$ cat src/rtl/clock_set_ctrl.sv
// Time-of-day controller: 1 s tick prescaler, hh/mm set FSM and counter load strobe.
// Optional alarm set/compare path enabled by defining CLK_ALARM_EN.
`timescale 1ns/1ps
module clock_set_ctrl #(
    parameter int unsigned TICK_DIV  = 50000000,
    parameter int unsigned BLINK_DIV = 25000000
) (
    input  logic       clk,
    input  logic       reset,
    input  logic       mode_btn,
    input  logic       inc_btn,
    input  logic [7:0] cur_hh,
    input  logic [7:0] cur_mm,
    output logic       ena,
    output logic       load,
    output logic [7:0] load_hh,
    output logic [7:0] load_mm,
    output logic [7:0] load_ss,
    output logic       blink,
`ifdef CLK_ALARM_EN
    output logic       alarm,
    output logic [2:0] state
`else
    output logic [1:0] state
`endif
);

    localparam int unsigned TW = (TICK_DIV > 1) ? $clog2(TICK_DIV) : 1;
    localparam int unsigned BW = (BLINK_DIV > 1) ? $clog2(BLINK_DIV) : 1;

`ifdef CLK_ALARM_EN
    typedef enum logic [2:0] {
        RUN    = 3'd0,
        SET_HH = 3'd1,
        SET_MM = 3'd2,
        COMMIT = 3'd3,
        AL_HH  = 3'd4,
        AL_MM  = 3'd5
    } state_t;
`else
    typedef enum logic [1:0] {
        RUN    = 2'd0,
        SET_HH = 2'd1,
        SET_MM = 2'd2,
        COMMIT = 2'd3
    } state_t;
`endif

    state_t        state_q, state_d;
    logic [TW-1:0] presc_q, presc_d;
    logic [BW-1:0] bcnt_q, bcnt_d;
    logic          blink_q, blink_d;
    logic          ena_q, ena_d;
    logic          load_q, load_d;
    logic [7:0]    load_hh_q, load_hh_d;
    logic [7:0]    load_mm_q, load_mm_d;
    logic [7:0]    edit_hh_q, edit_hh_d;
    logic [7:0]    edit_mm_q, edit_mm_d;
`ifdef CLK_ALARM_EN
    logic [7:0]    al_hh_q, al_hh_d;
    logic [7:0]    al_mm_q, al_mm_d;
    logic          al_on_q, al_on_d;
    logic          alarm_q, alarm_d;
`endif

    // Packed-BCD increment with wrap at max (23 for hours, 59 for minutes).
    function automatic logic [7:0] bcd_inc(input logic [7:0] v, input logic [7:0] max);
        if (v == max) begin
            return 8'h00;
        end else if (v[3:0] == 4'd9) begin
            return {v[7:4] + 4'd1, 4'd0};
        end else begin
            return {v[7:4], v[3:0] + 4'd1};
        end
    endfunction

    function automatic logic is_edit(input state_t s);
`ifdef CLK_ALARM_EN
        return (s == SET_HH) || (s == SET_MM) || (s == AL_HH) || (s == AL_MM);
`else
        return (s == SET_HH) || (s == SET_MM);
`endif
    endfunction

    always_ff @(posedge clk or negedge reset) begin
        if (!reset) begin
            state_q   <= RUN;
            presc_q   <= '0;
            bcnt_q    <= '0;
            blink_q   <= 1'b0;
            ena_q     <= 1'b0;
            load_q    <= 1'b0;
            load_hh_q <= 8'h00;
            load_mm_q <= 8'h00;
            edit_hh_q <= 8'h00;
            edit_mm_q <= 8'h00;
`ifdef CLK_ALARM_EN
            al_hh_q   <= 8'h00;
            al_mm_q   <= 8'h00;
            al_on_q   <= 1'b0;
            alarm_q   <= 1'b0;
`endif
        end else begin
            state_q   <= state_d;
            presc_q   <= presc_d;
            bcnt_q    <= bcnt_d;
            blink_q   <= blink_d;
            ena_q     <= ena_d;
            load_q    <= load_d;
            load_hh_q <= load_hh_d;
            load_mm_q <= load_mm_d;
            edit_hh_q <= edit_hh_d;
            edit_mm_q <= edit_mm_d;
`ifdef CLK_ALARM_EN
            al_hh_q   <= al_hh_d;
            al_mm_q   <= al_mm_d;
            al_on_q   <= al_on_d;
            alarm_q   <= alarm_d;
`endif
        end
    end

    always_comb begin
        state_d   = state_q;
        presc_d   = presc_q;
        bcnt_d    = bcnt_q;
        blink_d   = blink_q;
        ena_d     = 1'b0;
        load_d    = 1'b0;
        load_hh_d = load_hh_q;
        load_mm_d = load_mm_q;
        edit_hh_d = edit_hh_q;
        edit_mm_d = edit_mm_q;
`ifdef CLK_ALARM_EN
        al_hh_d   = al_hh_q;
        al_mm_d   = al_mm_q;
        al_on_d   = al_on_q;
        alarm_d   = 1'b0;
`endif

        // Button handling: mode always takes priority over inc.
        case (state_q)
            RUN: begin
                if (mode_btn) begin
`ifdef CLK_ALARM_EN
                    if (inc_btn) begin
                        state_d = AL_HH;
                    end else begin
                        edit_hh_d = cur_hh;
                        edit_mm_d = cur_mm;
                        state_d   = SET_HH;
                    end
`else
                    edit_hh_d = cur_hh;
                    edit_mm_d = cur_mm;
                    state_d   = SET_HH;
`endif
                end
`ifdef CLK_ALARM_EN
                else if (inc_btn) begin
                    al_on_d = ~al_on_q;
                end
`endif
            end
            SET_HH: begin
                if (mode_btn) begin
                    state_d = SET_MM;
                end else if (inc_btn) begin
                    edit_hh_d = bcd_inc(edit_hh_q, 8'h23);
                end
            end
            SET_MM: begin
                if (mode_btn) begin
                    state_d = COMMIT;
                end else if (inc_btn) begin
                    edit_mm_d = bcd_inc(edit_mm_q, 8'h59);
                end
            end
            COMMIT: begin
                state_d = RUN;
            end
`ifdef CLK_ALARM_EN
            AL_HH: begin
                if (mode_btn) begin
                    state_d = AL_MM;
                end else if (inc_btn) begin
                    al_hh_d = bcd_inc(al_hh_q, 8'h23);
                end
            end
            AL_MM: begin
                if (mode_btn) begin
                    state_d = RUN;
                end else if (inc_btn) begin
                    al_mm_d = bcd_inc(al_mm_q, 8'h59);
                end
            end
`endif
            default: begin
                state_d = RUN;
            end
        endcase

        // Prescaler runs only in RUN and restarts from zero after a commit.
        if (state_q == COMMIT) begin
            presc_d = '0;
        end else if (state_q == RUN) begin
            presc_d = (presc_q == TW'(TICK_DIV - 1)) ? '0 : presc_q + TW'(1);
        end
        ena_d = (state_d == RUN) && (presc_d == TW'(TICK_DIV - 1));

        // Blink restarts high on every entry into an edit state.
        if (is_edit(state_d)) begin
            if (state_d != state_q) begin
                blink_d = 1'b1;
                bcnt_d  = '0;
            end else if (bcnt_q == BW'(BLINK_DIV - 1)) begin
                blink_d = ~blink_q;
                bcnt_d  = '0;
            end else begin
                bcnt_d  = bcnt_q + BW'(1);
            end
        end else begin
            blink_d = 1'b0;
            bcnt_d  = '0;
        end

        if (state_d == COMMIT) begin
            load_d    = 1'b1;
            load_hh_d = edit_hh_q;
            load_mm_d = edit_mm_q;
        end

`ifdef CLK_ALARM_EN
        alarm_d = (state_d == RUN) && al_on_d && (cur_hh == al_hh_d) && (cur_mm == al_mm_d);
`endif
    end

    assign state   = state_q;
    assign ena     = ena_q;
    assign load    = load_q;
    assign load_hh = load_hh_q;
    assign load_mm = load_mm_q;
    assign load_ss = 8'h00;
    assign blink   = blink_q;
`ifdef CLK_ALARM_EN
    assign alarm   = alarm_q;
`endif

endmodule

$ cat config.mk
export PLATFORM = asap7
export DESIGN_NAME = clock_set_ctrl
export DESIGN_NICKNAME = d
export VERILOG_FILES = /design/src/rtl/clock_set_ctrl.sv
export SDC_FILE = /design/constraint.sdc
export NUM_CORES = 1
export LEC_CHECK = 0
export ABC_AREA = 1
export BUFFER_PORTS_ARGS = -buffer_cell BUFx2_ASAP7_75t_R
export CAP_MARGIN = 0
export CORE_MARGIN = 1.5
export CORE_UTILIZATION = 40
export CORNER = WC
export DETAILED_ROUTE_END_ITERATION = 10
export MAX_ROUTING_LAYER = M5
export SLEW_MARGIN = 20
export SYNTH_ARGS = -nofsm -noshare
export SYNTH_HDL_FRONTEND = slang
export SYNTH_SLANG_ARGS = --single-unit
$ cat constraint.sdc
# times in ps, capacitances in fF
create_clock -name clk -period 630 [get_ports clk]
set_input_delay 126 -clock clk [delete_from_list [all_inputs] [get_ports clk]]
set_output_delay 126 -clock clk [all_outputs]
set_load 3 [all_outputs]
==> out/metrics.yaml, run 1 <==
routing:
  first_pass_iters: 4
  wl_per_cell_um: 1.73
  viasPerCell: 6.18
  route.detailed.drc: 0
  ant_nets: 0
  wl_m3_um: 741
  wirelength_mm: 1.50
  m4_length_um: 82
  wl_m2_um: 624
  drtIter0Drc: 127
  num_vias: 5342
die:
  num_rows: 52
  die_w_um: 17.2
  initial_core_util: 0.407
  die-area_um2: 297
  core_area_um2: 199
  io-pin-count: 49
  die_h_um: 17.2
setup_path:
  crit_fanout: 11
  cp-end-kind: "flip-flop"
  crit_start: "state[1]$_DFF_PN0_"
  r2r_end: "ena$_DFF_PN0_"
  r2r-start: "state[1]$_DFF_PN0_"
  ff2ff_path_depth: 12
  crit_chain: "AND2x4 > NAND2x2 > NOR2x2 > AND2x2 > AOI21x1 > BUFx2 > OAI21x1 > NOR2x1 > NAND2x1 > NOR2x1 > NAND2x2 > NOR2x2"
  crit_path_max_incr_delay_ps: 128
  rrSetupSlack_ps: 77
  criticalPathCategory: "reg -> reg"
  crit_slowest_cell: "DFFASRHQNx1"
  cp.required_ps: 699
  cp.arrival_ps: 622
  crit_path_start_kind: "flip-flop"
cts:
  htree_levels: 3
  hold_buffers: 0
  clock_latency_ps: 97
  ctsRootBufferMaster: "BUFx4"
  cts_setup_buffers: 0
  cts_buffer_depth: 2
  cts-resized-gates: 0
  clkSinkCount: 88
  cts_tree: "done"
  cts_buffers: 9
  clkTransAtPathRegs_ps: 45
timing:
  setup_viol: 0
  rsz0062_at_grt: "false"
  hold_viol: 0
  min_period_ps: 553
  fmax_ghz: 1.81
  setup_tns_ps: 0
  slew_violations: 0
  finalClockSkew_ps: 7.68
  max_slew.worst_pin.slew_ps: 151
  slew_headroom: 0.527
  finalWorstSetupSlack_ps: 76.6
  finalCritPeriodShare: 0.878
placement:
  place_ws_ps: 85.2
  place_congestion: 0.616
  hpwlAfterDp_mm: 1.16
  dp_cells: 847
  numPortBuffers: 40
cells_and_area:
  instances_no_fill: 864
  final_common_cell: "INVx1"
  num_antenna_cells: 0
  area_delta_synth_final_pct: 13.2
  mostFrequentLayoutCells: "INVx1 (115), DFFASRHQNx1 (88), TIEHIx1 (88), NOR2x1 (85), NAND2x1 (66)"
  final_nets: 776
  drive_gt1_frac: 0.192
synthesis:
  ys_ff_latch: 88
  synth_warnings: 1
  ys_seq_area_frac: 0.411
  synth_cells: 625
  synth_cell_type_count: 37
  syn_area_um2: 81.1
  syn_area_per_cell_um2: 0.130
power:
  p_int_uw: 246
  p_seq_frac: 0.379
  p_leak_uw: 0.833
  p_switching_uw: 185
  power_frac_comb: 0.443
  ir_drop_v: 0.00177
  clkPwrFrac: 0.178
  cellPowerDensity_nw_per_um2: 4700
  swShare: 0.428
global_routing:
  grt_overflow: 0
  grtUsageTotal: 0.0809
  grt_first_pass_wirelength_mm: 2.45
  grt_max_degree: 68
  grt_pass1_vias: 5084
worst_hold_path:
  worst_hold_path_type: "in -> async"
run:
  cap_violations: 0
status:
  status: "finished, final reports clean"
## worst max path at each step
stage	to	slack, ps
CTS	ena$_DFF_PN0_	77
finish	ena$_DFF_PN0_	77
global route	ena$_DFF_PN0_	60
global placement	ena$_DFF_PN0_	92
detailed placement	ena$_DFF_PN0_	85
floorplan	ena$_DFF_PN0_	150
## sequential cells by signal, indices dropped and copies added (netlist names)
signal,count
presc_q,26
load,1
ena,1
edit_mm_q,8
load_mm,8
bcnt_q,25
load_hh,8
blink,1
state,2
edit_hh_q,8
## Yosys cell counts
cell type	count	area [um2]
AOI211x1	2	0.350
INVx1	115	5.03
XNOR2x2	2	0.321
TIEHIx1	1	0.0437
AND5x1	1	0.117
NOR3x1	9	1.44
NAND3x2	1	0.292
BUFx3	2	0.175
OR2x2	7	0.612
AOI21x1	18	2.10
NAND3x1	12	1.92
NOR2x2	9	1.31
AND2x4	1	0.146
AO21x1	36	3.15
AOI22x1	4	0.583
NOR2x1	85	7.44
DFFASRHQNx1	88	33.4
XOR2x2	6	0.962
OA21x2	14	1.43
OR3x1	9	0.787
OR4x1	3	0.306
OA22x2	1	0.146
AND4x1	8	0.816
AO32x1	8	0.933
BUFx12f	2	0.525
BUFx6f	1	0.146
TIELOx1	1	0.0437
OA211x2	2	0.233
AO22x1	6	0.787
AND2x2	29	2.54
NAND2x2	6	0.875
OAI21x1	20	2.33
BUFx2	20	1.46
INVx2	2	0.117
OR5x1	2	0.233
NAND2x1	66	5.77
AND3x1	26	2.27
## layer usage
metal | global-route usage | vias to the layer above | share of wire
M3 | 0.126 | 209 | 0.49
M1 | - | 2128 | -
M6 | - | 0 | 0
M4 | 0.0128 | 51 | 0.055
M5 | 0.0210 | 0 | 0.034
M2 | 0.143 | 2954 | 0.42
M7 | - | - | 0
## final cells by class
type | instances | area (um2)
fillers | 1040 | 108
multi-input cells | 393 | 40.2
flip-flops and latches | 88 | 33.4
inverters | 117 | 5.15
repair buffers | 51 | 4.24
tie cells | 96 | 4.20
well taps | 104 | 3.03
clock buffers | 10 | 1.12
clock inverters | 5 | 0.496
## logic make-up after synthesis
logic type,share of synthesized area
XOR/XNOR,0.0158
flip-flops,0.411
other,0.00108
AND/OR/NAND/NOR,0.331
AO/OA/AOI/OAI,0.148
buffers and inverters,0.0919
## critical path: cells and delay by family (launching register included)
kind | cells | cell delay, ps
compound gates | 2 | 57
simple gates | 9 | 261
buf+inv | 1 | 74
flops | 1 | 128
## power by group through the flow
stage	clock network [uW]	registers, uW	logic, uW
6_report	76.8	164	191
2_1_floorplan	0	162	165
5_1_grt	83.2	166	202
3_5_place_dp	0	167	190
4_1_cts	78.7	164	191
3_3_place_gp	0	166	189
## per-stage QoR
stage | total power, uW | area (um2) | hold slack [ps] | util
after global placement | 355 | 89.6 | 89.6 | 0.449
after detailed placement | 357 | 89.6 | 91.3 | 0.449
after global routing | 451 | 91.8 | 23.7 | 0.460
final | 432 | 91.8 | 29.3 | 0.460
after CTS | 434 | 91.2 | 55.9 | 0.458
after floorplan | 327 | 85.2 | 85.6 | -
Note: power is estimated with default switching activity, not from simulation.
==> inputs of run 2 (changes only) <==
--- a/config.mk
+++ b/config.mk
@@ -8,7 +8,7 @@
 export ABC_AREA = 1
 export BUFFER_PORTS_ARGS = -buffer_cell BUFx2_ASAP7_75t_R
 export CAP_MARGIN = 0
-export CORE_MARGIN = 1.5
+export CORE_MARGIN = 1.2
 export CORE_UTILIZATION = 40
 export CORNER = WC
 export DETAILED_ROUTE_END_ITERATION = 10
==> out/metrics.yaml, run 2 (synthesis results as in run 1) <==
status:
  status: "finished, final reports clean"
cells_and_area:
  drive_gt1_frac: 0.192  # unchanged
  num_antenna_cells: 0  # unchanged
  top_regs: "presc_q x26, bcnt_q x25"
  area_delta_synth_final_pct: 12.9
  final_common_cell: "INVx1"
  largest_register_ffs: 26  # unchanged
  regMostFlops: "presc_q"
  final_nets: 775  # -0.13%
  mostFrequentLayoutCells: "INVx1 (115), DFFASRHQNx1 (88), TIEHIx1 (88), NOR2x1 (85), NAND2x1 (66)"
timing:
  rsz0062_at_grt: "false"
  max_slew.worst_pin.slew_ps: 215  # +63.2 ps
  finalCritPeriodShare: 0.856  # -0.0224
  min_period_ps: 539  # -14.1 ps
  finalWorstSetupSlack_ps: 90.7  # +14.1 ps
  setup_viol: 0  # unchanged
  finalClockSkew_ps: 7.96  # +0.282 ps
  slew_violations: 0  # unchanged
  slew_headroom: 0.329  # -0.197
  hold_viol: 0  # unchanged
  setup_tns_ps: 0  # unchanged
  fmax_ghz: 1.85  # +2.6%
routing:
  ant_nets: 0  # unchanged
  route.detailed.drc: 0  # unchanged
  first_pass_iters: 3  # -1
  wl_m3_um: 744  # +0.40%
  viasPerCell: 6.22  # +0.66%
  wirelength_mm: 1.46  # -2.7%
  highest_layer: "M5"
  drtIter0Drc: 81  # -36%
  m4_length_um: 90  # +9.8%
  num_vias: 5377  # +0.66%
  wl_per_cell_um: 1.69  # -2.7%
  wl_m2_um: 579  # -7.2%
die:
  num_rows: 52  # unchanged
  io-pin-count: 49  # unchanged
  core_area_um2: 199  # -0.38%
  initial_core_util: 0.408  # +0.00155
  die-area_um2: 277  # -6.8%
  die_w_um: 16.6  # -3.5%
  die_h_um: 16.6  # -3.5%
power:
  ir_drop_v: 0.00156  # -12%
  cellPowerDensity_nw_per_um2: 4700  # about the same
  p_leak_uw: 0.824  # -1.1%
worst_hold_path:
  holdPathStages: 3
  worst_hold_path_type: "in -> reg"
global_routing:
  grtUsageTotal: 0.0859  # +0.00499
  grt_max_degree: 58  # -15%
  grt_first_pass_wirelength_mm: 2.44  # -0.69%
  grt_pass1_vias: 5107  # +0.45%
  grt_overflow: 0  # unchanged
cts:
  cts-resized-gates: 0  # unchanged
  cts_tree: "done"
  ctsRootBufferMaster: "BUFx4"
  htree_levels: 3  # unchanged
  clock_latency_ps: 97  # about the same
  cts_setup_buffers: 0  # unchanged
  clkSinkCount: 88  # unchanged
  cts_buffers: 9  # unchanged
  hold_buffers: 0  # unchanged
  clkTransAtPathRegs_ps: 44  # about the same
  cts_buffer_depth: 2  # unchanged
setup_path:
  crit_path_start_kind: "flip-flop"
  crit_fanout: 7  # -4
  crit_chain: "BUFx2 > NAND2x2 > NOR2x2 > NAND2x2 > NOR2x2 > NAND3x2 > OAI21x1 > NAND2x1 > NOR2x2 > NOR2x1 > NAND2x2 > NOR2x2"
  ff2ff_path_depth: 12  # unchanged
  cp_common_cell: "NOR2x2"
  cp.arrival_ps: 609  # -13 ps
  cp.required_ps: 700  # about the same
  crit_path_max_incr_delay_ps: 105  # -23 ps
  criticalPathCategory: "reg -> reg"
  cp-end-kind: "flip-flop"
  crit_slowest_cell: "DFFASRHQNx1"
run:
  cap_violations: 0  # unchanged
placement:
  place_ws_ps: 96.6  # +11.3 ps
  hpwlAfterDp_mm: 1.15  # -0.83%
  place_congestion: 0.605  # -1.8%
  numPortBuffers: 40  # unchanged
==> run 2: changes by cell type in the layout (fill, tap and decap cells not counted) <==
cell          delta
INVx6            -1
INVx5            -1
INVx3            +1
BUFx16f          -1
BUFx5            +1
CKINVDCx5p33     +1
BUFx12f          -1
BUFx2            +1
==> run 2: where the power goes <==
part / switching (uW) / leakage (uW) / internal [uW]
Combinational: 111 / 0.618 / 79.9
Clock: 46.5 / 0.0276 / 30.2
Sequential: 25.6 / 0.179 / 137
==> run 2: layer usage <==
layer	track usage	up-vias
M1	-	2127
M2	0.150	2975
M3	0.136	218
M4	0.0169	57
M5	0.0185	0
M6	-	0
M7	-	-
==> run 2: cell type report <==
class / count / area (um2)
fillers: 1066 / 107
multi-input cells: 393 / 40.2
flip-flops and latches: 88 / 33.4
inverters: 117 / 5.15
tie cells: 96 / 4.20
repair buffers: 50 / 3.78
well taps: 104 / 3.03
clock buffers: 11 / 1.20
clock inverters: 5 / 0.671
==> run 2: stage by stage <==
stage           util  total power [uW]  hold WS (ps)  instances  cell area (um2)
2_1_floorplan      -               327          85.6        719             85.2
3_3_place_gp   0.452               355          90.8        848             89.7
3_5_place_dp   0.452               357          91.0        848             89.7
4_1_cts        0.461               433          57.9        864             91.6
5_1_grt        0.461               449          55.2        864             91.6
6_report       0.461               431          60.6        864             91.6
==> run 2: path summary, 6_finish.rpt <==
| kind | from | slack [ps] | to |
|---|---|---|---|
| max | state[1]$_DFF_PN0_ | 91 | ena$_DFF_PN0_ |
| min | cur_hh[2] | 61 | edit_hh_q[2]$_DFFE_PN0P_ |
| max reg2reg | state[1]$_DFF_PN0_ | 91 | ena$_DFF_PN0_ |
| min reg2reg | edit_mm_q[6]$_DFFE_PN0P_ | 91 | edit_mm_q[6]$_DFFE_PN0P_ |
| max in group asynchronous | reset | 392 | bcnt_q[20]$_DFF_PN0_ |
| min in group asynchronous | reset | 65 | load_mm[5]$_DFFE_PN0P_ |
==> run 2: worst max-delay path, delay by kind of cell (launching register included) <==
kind            cells  cell delay, ps
simple gates       10             318
flops               1             105
buf+inv             1              62
compound gates      1              23
==> inputs of run 3 (changes only) <==
--- a/config.mk
+++ b/config.mk
@@ -8,12 +8,16 @@
 export ABC_AREA = 1
 export BUFFER_PORTS_ARGS = -buffer_cell BUFx2_ASAP7_75t_R
 export CAP_MARGIN = 0
+export CELL_PAD_IN_SITES_DETAIL_PLACEMENT = 2
+export CELL_PAD_IN_SITES_GLOBAL_PLACEMENT = 2
 export CORE_MARGIN = 1.2
 export CORE_UTILIZATION = 40
 export CORNER = WC
 export DETAILED_ROUTE_END_ITERATION = 10
 export MAX_ROUTING_LAYER = M5
+export PLACE_DENSITY_LB_ADDON = 0.1
 export SLEW_MARGIN = 20
 export SYNTH_ARGS = -nofsm -noshare
 export SYNTH_HDL_FRONTEND = slang
 export SYNTH_SLANG_ARGS = --single-unit
+export TNS_END_PERCENT = 5
==> out/metrics.yaml, run 3 (synthesis results as in run 1) <==
status:
  status: "finished, final reports clean"
routing:
  ant_nets: 0  # unchanged
  route.detailed.drc: 0  # unchanged
  wl_per_cell_um: 1.94  # +15%
  first_pass_iters: 4  # +1
  drtIter0Drc: 104  # +28%
  viasPerCell: 6.26  # +0.58%
  wirelength_mm: 1.68  # +15%
  num_vias: 5408  # +0.58%
cells_and_area:
  largest_register_ffs: 26  # unchanged
  top_regs: "presc_q x26, bcnt_q x25"
  drive_gt1_frac: 0.192  # unchanged
  area_delta_synth_final_pct: 13.7
  final_common_cell: "INVx1"
  final_area_um2: 92.2  # +0.67%
  final_nets: 775  # unchanged
  mostFrequentLayoutCells: "INVx1 (115), DFFASRHQNx1 (88), TIEHIx1 (88), NOR2x1 (85), NAND2x1 (66)"
  num_antenna_cells: 0  # unchanged
  regMostFlops: "presc_q"
die:
  num_rows: 52  # unchanged
  initial_core_util: 0.408  # unchanged
  io-pin-count: 49  # unchanged
  die_w_um: 16.6  # unchanged
  core_area_um2: 199  # unchanged
  die-area_um2: 277  # unchanged
  die_h_um: 16.6  # unchanged
power:
  cellPowerDensity_nw_per_um2: 4820  # +2.4%
  ir_drop_v: 0.00149  # -4.4%
  p_leak_uw: 0.842  # +2.2%
run:
  cap_violations: 0  # unchanged
global_routing:
  grt_overflow: 0  # unchanged
  grtUsageTotal: 0.0985  # +0.0126
  grt_pass1_vias: 5706  # +12%
  grt_max_degree: 64  # +10%
  grt_first_pass_wirelength_mm: 2.78  # +14%
timing:
  fmax_ghz: 1.74  # -6.1%
  hold_slack_ps: 24.3  # -36.3 ps
  slew_violations: 0  # unchanged
  rsz0062_at_grt: "false"
  finalClockSkew_ps: 7.62  # -0.338 ps
  max_slew.worst_pin.slew_ps: 161  # -53.2 ps
  setup_viol: 0  # unchanged
  min_period_ps: 575  # +35.2 ps
  setup_tns_ps: 0  # unchanged
  finalCritPeriodShare: 0.912  # +0.0559
  slew_headroom: 0.496  # +0.166
  hold_viol: 0  # unchanged
placement:
  placed_cell_area_um2: 89.6  # -0.16%
  hpwlAfterDp_mm: 1.30  # +13%
  numPortBuffers: 40  # unchanged
  place_congestion: 0.587  # -2.9%
setup_path:
  cp.required_ps: 699  # about the same
  criticalPathCategory: "reg -> reg"
  crit_fanout: 11  # +4
  cp-end-kind: "flip-flop"
  crit_path_start_kind: "flip-flop"
  cp.arrival_ps: 643  # +34 ps
cts:
  cts_buffers: 9  # unchanged
  clkSinkCount: 88  # unchanged
  cts-resized-gates: 0  # unchanged
  ctsRootBufferMaster: "BUFx4"
  hold_buffers: 0  # unchanged
  cts_buffer_depth: 2  # unchanged
  htree_levels: 3  # unchanged
  cts_tree: "done"
  clkTransAtPathRegs_ps: 45  # about the same
  cts_setup_buffers: 0  # unchanged
  clock_latency_ps: 97  # about the same
worst_hold_path:
  worst_hold_path_type: "in -> async"
## run 3: changes by cell type in the layout (fill, tap and decap cells not counted), moves of 2 or more
cell	before	now
BUFx10	1	3
BUFx16f	0	2
BUFx2	47	45
BUFx5	2	0
## run 3: per-layer routing
layer / up-vias / wire [um] / GRT usage
M1: 2127 / - / -
M2: 3078 / 684 / 0.170
M3: 156 / 878 / 0.162
M4: 47 / 65 / 0.0119
M5: 0 / 50 / 0.0227
M6: 0 / 0 / -
M7: - / 0 / -
## run 3: per-stage QoR
stage / utilization / instances / setup WS [ps] / total power, uW
floorplan: - / 719 / 150 / 327
global placement: 0.451 / 846 / 75.5 / 355
detailed placement: 0.451 / 846 / 63.3 / 359
CTS: 0.461 / 862 / 52.8 / 447
global route: 0.464 / 864 / 36.9 / 466
finish: 0.464 / 864 / 55.4 / 444
## run 3: cell type report
| type | count | area [um2] |
|---|---|---|
| clock buffer | 14 | 1.78 |
| sequential | 88 | 33.4 |
| tap | 104 | 3.03 |
| inverter | 117 | 5.15 |
| clock inverter | 2 | 0.204 |
| fill | 1312 | 106 |
| tie | 96 | 4.20 |
| multi-input combinational | 393 | 40.2 |
| timing repair buffer | 50 | 4.27 |
## run 3: worst max-delay path: stages, from the launching register on
cell and delay, ps:
DFFASRHQNx1 142, AND2x4 64, NAND2x2 31, NOR2x2 28, AND2x2 38, AOI21x1 16, BUFx2 75, OAI21x1 42
NOR2x1 25, NAND2x1 19, NOR2x1 25, NAND2x2 20, NOR2x2 14
## run 3: worst paths after layout
kind                                                from                  endpoint  cells after the start  slack, ps
worst min-delay path                               reset    load_mm[6]$_DFFE_PN0P_                      1         24
min in group clk                               cur_mm[6]  edit_mm_q[6]$_DFFE_PN0P_                      3         61
worst min register to register  edit_mm_q[0]$_DFFE_PN0P_  edit_mm_q[0]$_DFFE_PN0P_                      1         91
worst max register to register        state[0]$_DFF_PN0_             ena$_DFF_PN0_                     12         55
worst max-delay path                  state[0]$_DFF_PN0_             ena$_DFF_PN0_                     12         55
max in group asynchronous                          reset       bcnt_q[1]$_DFF_PN0_                      3        457
## run 3: report_power, final
part | switching, uW | internal (uW) | total [uW]
clock | 45.6 | 42.7 | 88.4
sequential | 27.6 | 137 | 164
combinational | 111 | 80.2 | 191
